--- config.mk ---
export PLATFORM = asap7
export DESIGN_NAME = fv_info_rd_arbiter
export DESIGN_NICKNAME = d
export VERILOG_FILES = /design/src/rtl/fv_info_rd_arbiter_pkg.sv /design/src/rtl/fv_rr_arbiter.sv /design/src/rtl/fv_info_rd_arbiter.sv
export SDC_FILE = /design/constraint.sdc
export NUM_CORES = 1
export LEC_CHECK = 0
export ABC_AREA = 1
export BUFFER_PORTS_ARGS = -buffer_cell BUFx2_ASAP7_75t_R
export CAP_MARGIN = 20
export CORE_ASPECT_RATIO = 2
export CORE_UTILIZATION = 54
export CORNER = TC
export CTS_BUF_LIST = BUFx4_ASAP7_75t_R BUFx8_ASAP7_75t_R
export CTS_CLUSTER_DIAMETER = 30
export DETAILED_ROUTE_END_ITERATION = 12
export PLACE_DENSITY = 0.94
export SETUP_SLACK_MARGIN = 30.0
export SYNTH_ARGS = -nofsm -noshare
export SYNTH_HDL_FRONTEND = slang
export SYNTH_HIERARCHICAL = 1
export SYNTH_MINIMUM_KEEP_SIZE = 0
export SYNTH_SLANG_ARGS = --single-unit
--- constraint.sdc ---
# times in ps, capacitances in fF
create_clock -name clk -period 510 [get_ports clk]
set_clock_uncertainty 5 [all_clocks]
set_input_delay 102 -clock clk [delete_from_list [all_inputs] [get_ports clk]]
set_output_delay 102 -clock clk [all_outputs]
set_load 0.5 [all_outputs]
--- src/rtl/fv_info_rd_arbiter_pkg.sv ---
// ---------------------------------------------------------------------------
// fv_info_rd_arbiter_pkg
// Shared definitions for the FV info SRAM read arbiter: FSM state type and
// default geometry (4 PEs, 128 x 8 bank).
// ---------------------------------------------------------------------------
package fv_info_rd_arbiter_pkg;

  localparam int DEF_NUM_PE = 4;
  localparam int DEF_ADDR_W = 7;
  localparam int DEF_DATA_W = 8;

  typedef enum logic [1:0] {
    ST_IDLE = 2'd0,
    ST_READ = 2'd1,
    ST_CAPT = 2'd2,
    ST_RESP = 2'd3
  } fv_arb_state_t;

endpackage

--- src/rtl/fv_rr_arbiter.sv ---
// ---------------------------------------------------------------------------
// fv_rr_arbiter
// Combinational round-robin picker: scans req_i starting at ptr_i and wrapping
// modulo N; the first set bit wins.
// Ports:
//   req_i     [N]        request vector
//   ptr_i     [clog2 N]  index where the search starts
//   gnt_o     [N]        one-hot grant (all zero when no request)
//   gnt_idx_o [clog2 N]  binary index of the grant
// ---------------------------------------------------------------------------
module fv_rr_arbiter
  import fv_info_rd_arbiter_pkg::*;
#(
  parameter int N = DEF_NUM_PE
) (
  input  logic [N-1:0]         req_i,
  input  logic [$clog2(N)-1:0] ptr_i,
  output logic [N-1:0]         gnt_o,
  output logic [$clog2(N)-1:0] gnt_idx_o
);

  localparam int IW = $clog2(N);

  logic          found;
  logic [IW-1:0] sel;

  always_comb begin
    gnt_o     = '0;
    gnt_idx_o = '0;
    found     = 1'b0;
    sel       = '0;
    for (int k = 0; k < N; k++) begin
      sel = IW'((int'(ptr_i) + k) % N);
      if (!found && req_i[sel]) begin
        found      = 1'b1;
        gnt_o[sel] = 1'b1;
        gnt_idx_o  = sel;
      end
    end
  end

endmodule

--- src/rtl/fv_info_rd_arbiter.sv ---
// ---------------------------------------------------------------------------
// fv_info_rd_arbiter
// Arbitrates NUM_PE read requesters onto one FV info SRAM port. One read is
// in flight at a time: IDLE (accept) -> READ (CEN low) -> CAPT (register Q)
// -> RESP (hold response until the FV FIFO takes it).
// Build option: FV_INFO_ARB_FIXED_PRIO_EN selects fixed priority (lowest
// index wins, no last-grant pointer); default is round-robin.
// Ports:
//   clk, reset         clock, async active-high reset
//   req_valid/req_addr per-PE request and packed address
//   req_ready          one-hot accept, only ever high in IDLE
//   sram_cen/sram_a    SRAM enable (active-low) and address
//   sram_q             SRAM data, valid the cycle after CEN low
//   rsp_valid/rsp_pe_id/rsp_data/rsp_ready  response toward the FV FIFO
// ---------------------------------------------------------------------------
module fv_info_rd_arbiter
  import fv_info_rd_arbiter_pkg::*;
#(
  parameter int NUM_PE = DEF_NUM_PE,
  parameter int ADDR_W = DEF_ADDR_W,
  parameter int DATA_W = DEF_DATA_W
) (
  input  logic                      clk,
  input  logic                      reset,
  input  logic [NUM_PE-1:0]         req_valid,
  input  logic [NUM_PE*ADDR_W-1:0]  req_addr,
  output logic [NUM_PE-1:0]         req_ready,
  output logic                      sram_cen,
  output logic [ADDR_W-1:0]         sram_a,
  input  logic [DATA_W-1:0]         sram_q,
  output logic                      rsp_valid,
  output logic [$clog2(NUM_PE)-1:0] rsp_pe_id,
  output logic [DATA_W-1:0]         rsp_data,
  input  logic                      rsp_ready
);

  localparam int ID_W = $clog2(NUM_PE);

  fv_arb_state_t     state_q, state_d;
  logic [ADDR_W-1:0] addr_q, addr_sel;
  logic [ID_W-1:0]   id_q;
  logic [ID_W-1:0]   rsp_pe_id_q;
  logic [DATA_W-1:0] rsp_data_q;
  logic [NUM_PE-1:0] grant;
  logic [ID_W-1:0]   grant_idx;
  logic              accept;

`ifdef FV_INFO_ARB_FIXED_PRIO_EN
  logic found;

  always_comb begin
    grant     = '0;
    grant_idx = '0;
    found     = 1'b0;
    for (int k = 0; k < NUM_PE; k++) begin
      if (!found && req_valid[k]) begin
        found     = 1'b1;
        grant[k]  = 1'b1;
        grant_idx = ID_W'(k);
      end
    end
  end
`else
  logic [ID_W-1:0] last_grant_q, last_grant_d;
  logic [ID_W-1:0] rr_ptr;

  assign rr_ptr = (last_grant_q == ID_W'(NUM_PE - 1)) ? '0 : last_grant_q + 1'b1;
  assign last_grant_d = accept ? grant_idx : last_grant_q;

  fv_rr_arbiter #(.N(NUM_PE)) u_rr (
    .req_i     (req_valid),
    .ptr_i     (rr_ptr),
    .gnt_o     (grant),
    .gnt_idx_o (grant_idx)
  );

  always_ff @(posedge clk or posedge reset) begin
    if (reset) last_grant_q <= ID_W'(NUM_PE - 1);
    else       last_grant_q <= last_grant_d;
  end
`endif

  // grant is one-hot, so an OR of masked slices selects the winner's address
  always_comb begin
    addr_sel = '0;
    for (int k = 0; k < NUM_PE; k++) begin
      if (grant[k]) addr_sel = addr_sel | req_addr[k*ADDR_W +: ADDR_W];
    end
  end

  // reset is in the accept term so req_ready is low while reset is held,
  // even though IDLE would otherwise grant combinationally
  always_comb begin
    state_d   = state_q;
    req_ready = '0;
    accept    = 1'b0;
    sram_cen  = 1'b1;
    sram_a    = '0;
    rsp_valid = 1'b0;
    case (state_q)
      ST_IDLE: begin
        if (|req_valid && !reset) begin
          req_ready = grant;
          accept    = 1'b1;
          state_d   = ST_READ;
        end
      end
      ST_READ: begin
        sram_cen = 1'b0;
        sram_a   = addr_q;
        state_d  = ST_CAPT;
      end
      ST_CAPT: state_d = ST_RESP;
      ST_RESP: begin
        rsp_valid = 1'b1;
        if (rsp_ready) state_d = ST_IDLE;
      end
      default: state_d = ST_IDLE;
    endcase
  end

  always_ff @(posedge clk or posedge reset) begin
    if (reset) begin
      state_q     <= ST_IDLE;
      addr_q      <= '0;
      id_q        <= '0;
      rsp_pe_id_q <= '0;
      rsp_data_q  <= '0;
    end else begin
      state_q <= state_d;
      if (accept) begin
        addr_q <= addr_sel;
        id_q   <= grant_idx;
      end
      if (state_q == ST_CAPT) begin
        rsp_data_q  <= sram_q;
        rsp_pe_id_q <= id_q;
      end
    end
  end

  assign rsp_data  = rsp_data_q;
  assign rsp_pe_id = rsp_pe_id_q;

endmodule

Word level (Yosys, flattened, before mapping)
Index checks and enable logic that the tools add are counted.
Widths: inputs -> output; s select.

word-level totals
  logic and storage cells = 87
  output and inout bits = 23
  flip-flop bits (word level) = 23
  bits of input ports = 43

cells by class
  muxes and demuxes = 42
  order comparisons = 8
  $add $sub $neg = 4
  bitwise logic cells = 6
  eq/ne operators = 6
  reduce and logical (&&, ||, !) cells = 15

operators with widths
  operator             number
  $mux 7               5
  $mux 4               6
  $or 7x7->7           3
  $mux 1               15
  $mux 2               7
  $lt 2x3->1 const B   4
  $or 4x4->4           3
  $bmux 1 s2           4
  $demux 1 s2          4
  $ge 2x1->1 const B   4
  $logic_and 1x1->1    8
  $pmux 2 s4           1
  $eq 2x2->1 const B   3
  $add 2x1->2 const B  2
  $add 2x2->2 const B  2
  $logic_not 1->1      4
  $ne 2x2->1 const B   2
  $reduce_or 4->1      1
  $eq 2x1->1 const B   1
  $logic_not 2->1      1
  $reduce_and 2->1     1

Logic depth before layout (Yosys ltp)
Gate-level depths: netlist (run 1).

  word-level depth = 21
  depth in mapped cells = 12
  depth with buffers taken out = 11

By module
The synthesis (run 1) kept the hierarchy.

by module, submodules not included
  module              seq. area each (um2)  area an instance (um2)  times used  cells each
  fv_info_rd_arbiter  8.719                 19.625                  1           144
  fv_rr_arbiter       0.000                 7.844                   1           70

Least setup slack after synthesis (run 1)
OpenSTA, ideal clock, no wires.

  path type = register to output
  start = reg last_grant_q[0]
  end = out req_ready[3]
  cell stages (with the launch flop) = 10
  required time = 403.0 ps
  data arrival time = 305.9 ps
  setup slack = 97.1 ps
  path through = DFFASRHQNx1 > XOR2x2 > BUFx6f > XNOR2x2 > OAI21x1 > NAND2x1 > NOR2x2 > NAND3x1 > NAND3x1 > AND3x1

on the way
  cells in the longest elaborated chain, start to end = 16
  elaborated cells on any way between the ends = 52
  those cells by class = add/sub (4); order compare (8); eq/ne (1); mux (26); bitwise (3); reduce/logical (10)

ends and longest elaborated chain
  what                                                 RTL line                   text
  from (decl)                                          fv_info_rd_arbiter.sv:64   logic [ID_W-1:0] last_grant_q, last_grant_d;
  from (signal assigned)                               fv_info_rd_arbiter.sv:78   if (reset) last_grant_q <= ID_W'(NUM_PE - 1);
  from (signal assigned)                               fv_info_rd_arbiter.sv:79   else last_grant_q <= last_grant_d;
  $add 2x1->2 or $eq 2x2->1 (tied branches)            fv_info_rd_arbiter.sv:67   assign rr_ptr = (last_grant_q == ID_W'(NUM_PE - 1)) ? '0 : last_grant_q + 1'b1;
  $mux 2 (*)                                           fv_info_rd_arbiter.sv:67
  named net rr_ptr[1]                                  fv_info_rd_arbiter.sv:65   logic [ID_W-1:0] rr_ptr;
  branches (longest 11 deep; another with $lt 2x3->1)  -
  $mux 4 (*)                                           fv_rr_arbiter.sv:34        if (!found && req_i[sel]) begin
  named net grant[3]                                   fv_info_rd_arbiter.sv:44   logic [NUM_PE-1:0] grant;
  $mux 4 (*)                                           fv_info_rd_arbiter.sv:102  if (|req_valid && !reset) begin
  $mux 4 (*)                                           fv_info_rd_arbiter.sv:100  case (state_q)
  to (decl)                                            fv_info_rd_arbiter.sv:27   output logic [NUM_PE-1:0] req_ready,

Mark *: on every way through the listed nets, which the timed path passes. The select of a mux whose other input is x is not followed.

Final worst setup path (run 1)
Ends and elaborated chain as after synthesis.

==> impl_results.md, run 1 <==
- Status: completed
- Area growth, synth to finish: 33.9%
- Hold Path Class: input port to register
- Fmax: 2030 MHz
- CTS tree: done
- Yosys cell types: 28
- CP Cell Sequence: XOR2x2, XOR2x2, OAI21x1, NAND2x1, NOR3x1, NAND2x1, NAND3x1, AND3x1, BUFx2
- Die H: 12.1 um
- Tot GR Track Use: 0.0896
- Max incr delay on CP: 72 ps
- Async SR Flop Fraction: 1.00
- Fin. Hold Viols: 0
- Initial core utilization: 0.553
- Worst setup EP type: output port
- Ys Warns: 33
- Period utilisation layout: 0.964
- Total gr overflow: 0
- Setup TNS: 0 ps
- RePlAce Congestion: 0.537
- Worst Tran Pin Value: 200 ps
- Io pins: 66
- Hold Path Depth: 2
- Mapped cell area: 27.5 um^2
- CP max stage cell: DFFASRHQNx1
- Setup crit start kind: register
- Crit path time final: 492 ps
- Syn Area/Cell: 0.128 um^2
- Drt wl/cell: 1.70 um
- CTS root buf: BUFx4
- Detail Route Antenna Nets: 0
- Predominant post-synthesis flop cell: DFFASRHQNx1
- Final Max Tran Viols: 0
- 1st-iter DRT viols: 37
- RSZ-0062 raised after global routing: true
- Die area: 85.1 um^2
- # rows: 37
- Seq/Total Area, Yosys: 0.317
- Clock Path Buffers: 2
- DR DRC count: 0
- DIE WIDTH: 7.04 um
- Crit Path Class: register to output port
- Final Util: 0.741
- Htree depth: 1
- Max-slew headroom: 0.374
- # nets final: 362
- Synth area leaders: DFFASRHQNx1, NOR2x1, AOI21x1
- Share of cells above drive strength 1: 0.336
- Core Footprint: 49.6 um^2
- Largest net degree at the start of global routing: 24
- Critical path arrival: 385 ps
- First-pass GRT wire length: 999 um
- Area leader, netlist: DFFASRHQNx1
- Critical Path RT: 403 ps
- Max FO, Critical Path: 6
- # hold bufs at CTS: 0
- Via count: 2,322
- Via density: 5.92
- Yosys top cell area share: 0.317
- Reg clk slew, reported paths: 25 ps
- Synth Register Bits: 23
- Final wirelength: 665 um
- Post-Syn Instances: 214
- DP HPWL: 471 um
- Worst r2r path cells: 11
- Most instantiated cells after synthesis: INVx1, NOR2x1, NAND2x1
- Diode count: 0
- CTS Buf Count: 3
- Final setup vio count: 0
- Max-cap viol count: 0
- First-pass detailed-route iteration total: 4
- Worst-skew pair later-pin latency: 54 ps
- Clk sinks: 23
- PortBufs: 65
- Vias in the first global route: 2,234
[cell families after synthesis]
kind of cell | count (synthesis) | synth area share
AND/OR/NAND/NOR | 90 | 0.332
AO/OA/AOI/OAI | 57 | 0.239
buffers and inverters | 40 | 0.0929
flip-flops | 23 | 0.317
XOR/XNOR | 3 | 0.0175
other | 1 | 0.00159
[metal layers]
| layer | up-vias | wire (um) | global-route usage |
|---|---|---|---|
| M7 | - | 0 | 0 |
| M6 | 0 | 0 | 0 |
| M5 | 0 | 43 | 0.0423 |
| M4 | 56 | 47 | 0.0254 |
| M3 | 166 | 382 | 0.206 |
| M2 | 1217 | 192 | 0.158 |
| M1 | 883 | - | - |
[layout make-up]
type / count / area, um^2
Sequential cell: 23 / 8.72
Clock inverter: 1 / 0.0875
Tap cell: 74 / 2.16
Clock buffer: 3 / 0.306
Timing Repair Buffer: 86 / 6.78
Multi-Input combinational cell: 150 / 16.2
Fill cell: 240 / 12.9
Inverter: 32 / 1.50
Tie cell: 23 / 1.01
[repair_timing]
action / in CTS / in global routing
setup buffers: 10 / 9
endpoints found under the setup margin: 4 / 4
resized for setup: 3 / 3
pin swaps: 9 / 11
[sequential cells by signal, indices dropped and copies added, names as in the netlist]
signal	cells
rsp_data	8
state_q	2
id_q	2
rsp_pe_id	2
addr_q	7
last_grant_q	2
[critical path: cells and delay by family (launching register included)]
kind,cells,cell delay (ps)
buffers and inverters,1,18
flip-flops,1,72
AND/OR/NAND/NOR,5,133
AO/OA/AOI/OAI,1,17
XOR/XNOR,2,87
[cell usage in the layout, fill, tap and decap left out, types with 7 or more instances in the layout]
cell type and instances:
NOR2x1 30, AND3x1 12, NAND2x1 23, DFFASRHQNx1 23, BUFx2 63, TIEHIx1 23
AO21x1 13, INVx1 30, NAND3x1 12, OAI21x1 7, AO22x1 14, AOI21x1 21
BUFx3 20
[worst paths after layout]
kind	start	to	slack (ps)
setup reg to reg	last_grant_q[0]$_DFFE_PP1P_	addr_q[5]$_DFFE_PP0P_	122
min in group asynchronous	reset	addr_q[5]$_DFFE_PP0P_	91
max in group asynchronous	reset	last_grant_q[0]$_DFFE_PP1P_	324
hold reg to reg	addr_q[0]$_DFFE_PP0P_	addr_q[0]$_DFFE_PP0P_	61
setup / recovery	last_grant_q[0]$_DFFE_PP1P_	req_ready[3]	18
hold / removal	sram_q[6]	rsp_data[6]$_DFFE_PP0P_	61
[metrics by stage]
step	hold WS (ps)	cell area, um^2	cells	setup slack, ps
5_1_grt	57.9	36.8	392	6.92
3_5_place_dp	62.4	34.5	369	51.2
3_3_place_gp	61.8	34.5	369	56.1
4_1_cts	59.3	35.8	383	30.6
6_report	60.7	36.8	392	18.4
2_1_floorplan	60.3	28.4	236	97.1
Power of run 1 is left out: the tool's default activity adds up to more than one toggle a clock period on the data nets, which glitch-free logic cannot reach.
==> run 2: changes to the inputs <==
Settings changed: SETUP_SLACK_MARGIN 30.0 to not set.
==> run 2 against run 1 <==
Net effect:
- die area unchanged
- clock-buffer cell count stayed put
- final cell count shrank 2.6%
- fmax fell by 1.9%
- hold slack better by 0.13 ps
- core utilization down 2.2 points
- critical path depth stayed put
- register-to-register slack worse by 3 ps
- first-iteration DRC count is 32% lower
- design area is 2.9% lower
- critical endpoint is now req_ready[2]
==> impl_results.md, run 2 (synthesis gave the netlist of run 1 again) <==
- Status: completed
- Drt wl/cell: 1.52 um
- PortBufs: 65
- Crit path time final: 501 ps
- Vias in the first global route: 2,187
- Setup TNS: 0 ps
- Reg-to-reg endpoint: addr_q[6]$_DFFE_PP0P_
- Die H: 12.1 um
- Area growth, synth to finish: 29.9%
- Final Util: 0.719
- Setup crit start kind: register
- Via density: 5.76
- DIE WIDTH: 7.04 um
- Hold Path Depth: 3
- Final Max Tran Viols: 0
- M4 wire len: 51 um
- Max FO, Critical Path: 7
- WHS Endpoint: addr_q[0]$_DFFE_PP0P_
- Hold Path Class: register to register
- Period utilisation layout: 0.983
- Die area: 85.1 um^2
- 1st-iter DRT viols: 25
- Critical path arrival: 394 ps
- Fin. Hold Viols: 0
- Htree depth: 1
- Clock Path Buffers: 2
- CTS Buf Count: 3
- Worst setup EP type: output port
- Final wirelength: 581 um
- M2 wire length: 173 um
- First-pass detailed-route iteration total: 3
- Min Hold Slack: 60.8 ps
- CTS tree: done
- CTS root buf: BUFx4
- DR DRC count: 0
- Total gr overflow: 0
- Io pins: 66
- Diode count: 0
- RePlAce Congestion: 0.537
- First-pass GRT wire length: 929 um
- Detail Route Antenna Nets: 0
- Share of cells above drive strength 1: 0.312
- Initial core utilization: 0.553
- Wire length on M3: 311 um
- Most frequent cells in the layout: BUFx2, NOR2x1, INVx1, NAND2x1
- Reg clk slew, reported paths: 26 ps
- # rows: 37
- Hold_sp: addr_q[0]$_DFFE_PP0P_
- Largest net degree at the start of global routing: 24
- Worst r2r path cells: 11
- Core Footprint: 49.6 um^2
- Final setup vio count: 0
- Tot GR Track Use: 0.0822
- Critical Path RT: 403 ps
- Crit Path Class: register to output port
- Worst-skew pair later-pin latency: 54 ps
- Clk sinks: 23
- # nets final: 352
- DP HPWL: 471 um
- Critical R2R Launch: last_grant_q[0]$_DFFE_PP1P_
- Max-slew headroom: 0.381
- Worst Tran Pin Value: 198 ps
- Max reg flops: 8
- Reg2Reg Setup Slack: 119 ps
- Fill count: 238
- Via count: 2,200
- Commonest non-fill, non-tap cell in the layout: BUFx2
- Fmax: 1990 MHz
- Worst slack at placement: 51.2 ps
- Fin worst setup slack: 8.67 ps
- Max-cap viol count: 0
run 2: through the flow:
| stage | instance area [um^2] | instances |
|---|---|---|
| floorplan | 28.4 | 236 |
| global placement | 34.5 | 369 |
| detailed placement | 34.5 | 369 |
| CTS | 34.9 | 374 |
| global route | 35.7 | 382 |
| finish | 35.7 | 382 |
run 2: critical path, stage by stage, from the launching register on:
cell and delay, ps:
DFFASRHQNx1 71, XOR2x2 53, XNOR2x2 50, OAI21x1 12, NAND2x1 20, NOR3x1 31, NAND2x1 18, NAND3x1 31
AND3x1 32, BUFx2 20
run 2: per-layer routing:
layer,vias up,part of all wire,track usage
M1,863,-,-
M4,54,0.088,0.0259
M7,-,0,0
M2,1124,0.30,0.148
M5,0,0.077,0.0475
M3,159,0.54,0.179
M6,0,0,0
run 2: layout make-up:
class / count / area, um^2 / area share
multi-input combinational: 150 / 16.2 / 0.453
sequential: 23 / 8.72 / 0.244
timing repair buffer: 76 / 5.76 / 0.161
tap: 74 / 2.16 / 0.0605
inverter: 32 / 1.50 / 0.0421
tie: 23 / 1.01 / 0.0282
clock buffer: 3 / 0.306 / 0.00858
clock inverter: 1 / 0.0875 / 0.00245
run 2: how the worst max path moves through the flow:
stage,start,endpoint,slack (ps),cells past startpoint
floorplan,last_grant_q[0]$_DFFE_PP1P_,req_ready[3],97,9
global placement,req_valid[1],req_ready[1],56,10
detailed placement,req_valid[1],req_ready[1],51,10
CTS,last_grant_q[0]$_DFFE_PP1P_,req_ready[3],0.9,10
global route,last_grant_q[0]$_DFFE_PP1P_,req_ready[2],-3,9
finish,last_grant_q[0]$_DFFE_PP1P_,req_ready[2],9,9
run 2: what timing repair did:
| item | CTS | global route |
|---|---|---|
| pin swaps | 0 | 6 |
| gates resized for setup | 0 | 3 |
| hold buffers | 0 | 0 |
| endpoints found under the setup margin | 4 | 4 |
| setup buffers | 1 | 8 |
Power of run 2 is left out for the same reason.
==> run 3: changes to the inputs <==
Settings changed: ABC_AREA 1 to not set, CORE_ASPECT_RATIO 2 to 0.8, CORE_UTILIZATION 54 to 52, PLACE_DENSITY 0.94 to 0.93.
==> run 3 against run 2 <==
Net effect:
- first-iteration DRC count rose to 3.6 times the previous value
- critical endpoint is now req_ready[0]
- highest routed layer unchanged
- setup slack improved by 51 ps
- core utilization fell by 1.8 points
- non-clock buffer count fell by 8
- critical path depth fell by 2
- via count fell by 14%
- sequential share of layout area rose by 5.2 points
- die area fell by 12%
- synthesized area fell by 16%
==> impl_results.md, run 3 <==
- Final setup vio count: 0
- Max reg flops: 8
- CTS tree: done
- Synth area leaders: DFFASRHQNx1, OA21x2, AO31x2
- Worst-skew pair later-pin latency: 52 ps
- Via count: 1,902
- Share of cells above drive strength 1: 0.473
- Syn Area/Cell: 0.143 um^2
- Synth Register Bits: 23
- DR DRC count: 0
- Drt wl/cell: 1.64 um
- RePlAce Congestion: 0.519
- CP Cell Sequence: XOR2x2, INVx5, AO21x1, AO22x2, AND2x4, AND2x2, BUFx2
- Max-slew headroom: 0.652
- First-pass detailed-route iteration total: 4
- Final wirelength: 470 um
- Yosys cell types: 33
- Largest net degree at the start of global routing: 35
- Fin. Hold Viols: 0
- Most instantiated cells after synthesis: DFFASRHQNx1, INVx1, OA21x2
- # hold bufs at CTS: 0
- Post-CTS setup repair buffer count: 0
- Fmax: 2220 MHz
- Commonest non-fill, non-tap cell in the layout: BUFx2
- CP startpoint: last_grant_q[0]$_DFFE_PP1P_
- Crit path time final: 450 ps
- CTS Buf Count: 3
- Ys Warns: 33
- Max FO, Critical Path: 10
- Async SR Flop Fraction: 1.00
- Final Max Tran Viols: 0
- Critical R2R Launch: last_grant_q[0]$_DFFE_PP1P_
- Period utilisation layout: 0.883
- Most frequent cells in the layout: BUFx2, INVx1, DFFASRHQNx1, TIEHIx1, OA21x2
- Post-Syn Instances: 161
- Area growth, synth to finish: 27.6%
- RSZ-0062 raised after global routing: false
- Worst setup EP type: output port
- PortBufs: 65
- Worst Tran Pin Value: 111 ps
- Mapped cell area: 23.0 um^2
- Die area: 75.1 um^2
- # rows: 21
- Clk sinks: 23
- Routing usage on M2: 0.174
- Core Footprint: 41.9 um^2
- PostCTS Resize Cnt: 0
- Crit Path Class: register to output port
- Die H: 7.95 um
- Seq/Total Area, Yosys: 0.378
- M3 global-route usage: 0.158
- Worst vdd ir: 3.52 mV
- Tot GR Track Use: 0.0794
- Status: completed
- CTS root buf: BUFx4
- Pleak: 20.1 nW
- CP max stage cell: DFFASRHQNx1
- Setup crit start kind: register
- Max incr delay on CP: 92 ps
- Detail Route Antenna Nets: 0
- Critical Path RT: 403 ps
- Hold_sp: rsp_ready
- 1st-iter DRT viols: 91
- First-pass GRT wire length: 767 um
- Initial core utilization: 0.549
- Hold Path Class: input port to register
- DP HPWL: 391 um
- Global Route M4 Usage: 0.0252
- Vias in the first global route: 1,777
- Io pins: 66
- Max-cap viol count: 0
- # nets final: 289
- Yosys top cell area share: 0.378
- Layer carrying the most global-route usage: M2
- Area leader, netlist: DFFASRHQNx1
- Via density: 6.63
- DIE WIDTH: 9.44 um
- Min Hold Slack: 54.9 ps
- Total gr overflow: 0
- PD cells: 11,500 nW/um^2
- Clock Path Buffers: 2
- Htree depth: 1
- Diode count: 0
- Reg clk slew, reported paths: 23 ps
- Critical path arrival: 343 ps
- Predominant post-synthesis flop cell: DFFASRHQNx1
- Setup TNS: 0 ps
==> run 3: cell count changes after synthesis, sizes merged, moves of 9 or more <==
cell,before,now
NOR2,32,2
NAND2,25,5
OA21,0,18
AOI21,21,8
NAND3,12,1
OR3,0,9
==> run 3: worst max-delay path: cells and delay by family (launching register included) <==
family                 cells  cell delay (ps)
buffers and inverters      2               33
AND/OR/NAND/NOR            2               43
flip-flops                 1               92
AO/OA/AOI/OAI              2               51
XOR/XNOR                   1               70
==> run 3: worst paths after layout <==
path / to / slack, ps / cells after the start
max: req_ready[0] / 60 / 7
min: state_q[1]$_DFFE_PP0P_ / 55 / 2
max reg2reg: addr_q[0]$_DFFE_PP0P_ / 164 / 8
min reg2reg: last_grant_q[1]$_DFFE_PP1P_ / 55 / 1
max in group asynchronous: last_grant_q[1]$_DFFE_PP1P_ / 369 / 3
min in group asynchronous: rsp_data[3]$_DFFE_PP0P_ / 76 / 3
==> run 3: metal layers <==
| metal | up-vias | wire length [um] |
|---|---|---|
| M5 | 0 | 38 |
| M4 | 50 | 50 |
| M7 | - | 0 |
| M1 | 714 | - |
| M2 | 983 | 164 |
| M6 | 0 | 0 |
| M3 | 155 | 216 |
==> run 3: metrics by stage <==
step / util / area [um^2] / cells / total power [mW] / setup slack [ps]
2_1_floorplan: - / 24.0 / 183 / 0.282 / 153
3_3_place_gp: 0.691 / 29.0 / 283 / 0.308 / 124
3_5_place_dp: 0.691 / 29.0 / 283 / 0.311 / 121
4_1_cts: 0.701 / 29.4 / 287 / 0.338 / 60.8
5_1_grt: 0.701 / 29.4 / 287 / 0.351 / 51.0
6_report: 0.701 / 29.4 / 287 / 0.338 / 59.6
==> run 3: power by group <==
group          internal [mW]  switching, mW  total [mW]
Sequential            0.0942         0.0148       0.109
Combinational          0.104         0.0963       0.200
Clock                 0.0141         0.0147      0.0288
Total                  0.212          0.126       0.338
==> run 3: layout make-up <==
class                           count  area [um^2]
Fill cell                         226         12.6
Multi-Input combinational cell    101         11.8
Sequential cell                    23         8.72
Timing Repair Buffer               68         5.00
Inverter                           26         1.22
Tap cell                           42         1.22
Tie cell                           23         1.01
Clock buffer                        4        0.408
==> run 3: cells by family after synthesis <==
| family | after synthesis | synth area share |
|---|---|---|
| AO/OA/AOI/OAI | 63 | 0.351 |
| AND/OR/NAND/NOR | 37 | 0.154 |
| buffers and inverters | 36 | 0.107 |
| flip-flops | 23 | 0.378 |
| XOR/XNOR | 1 | 0.00696 |
| other | 1 | 0.00190 |
Note: power is estimated with default switching activity, not from simulation.
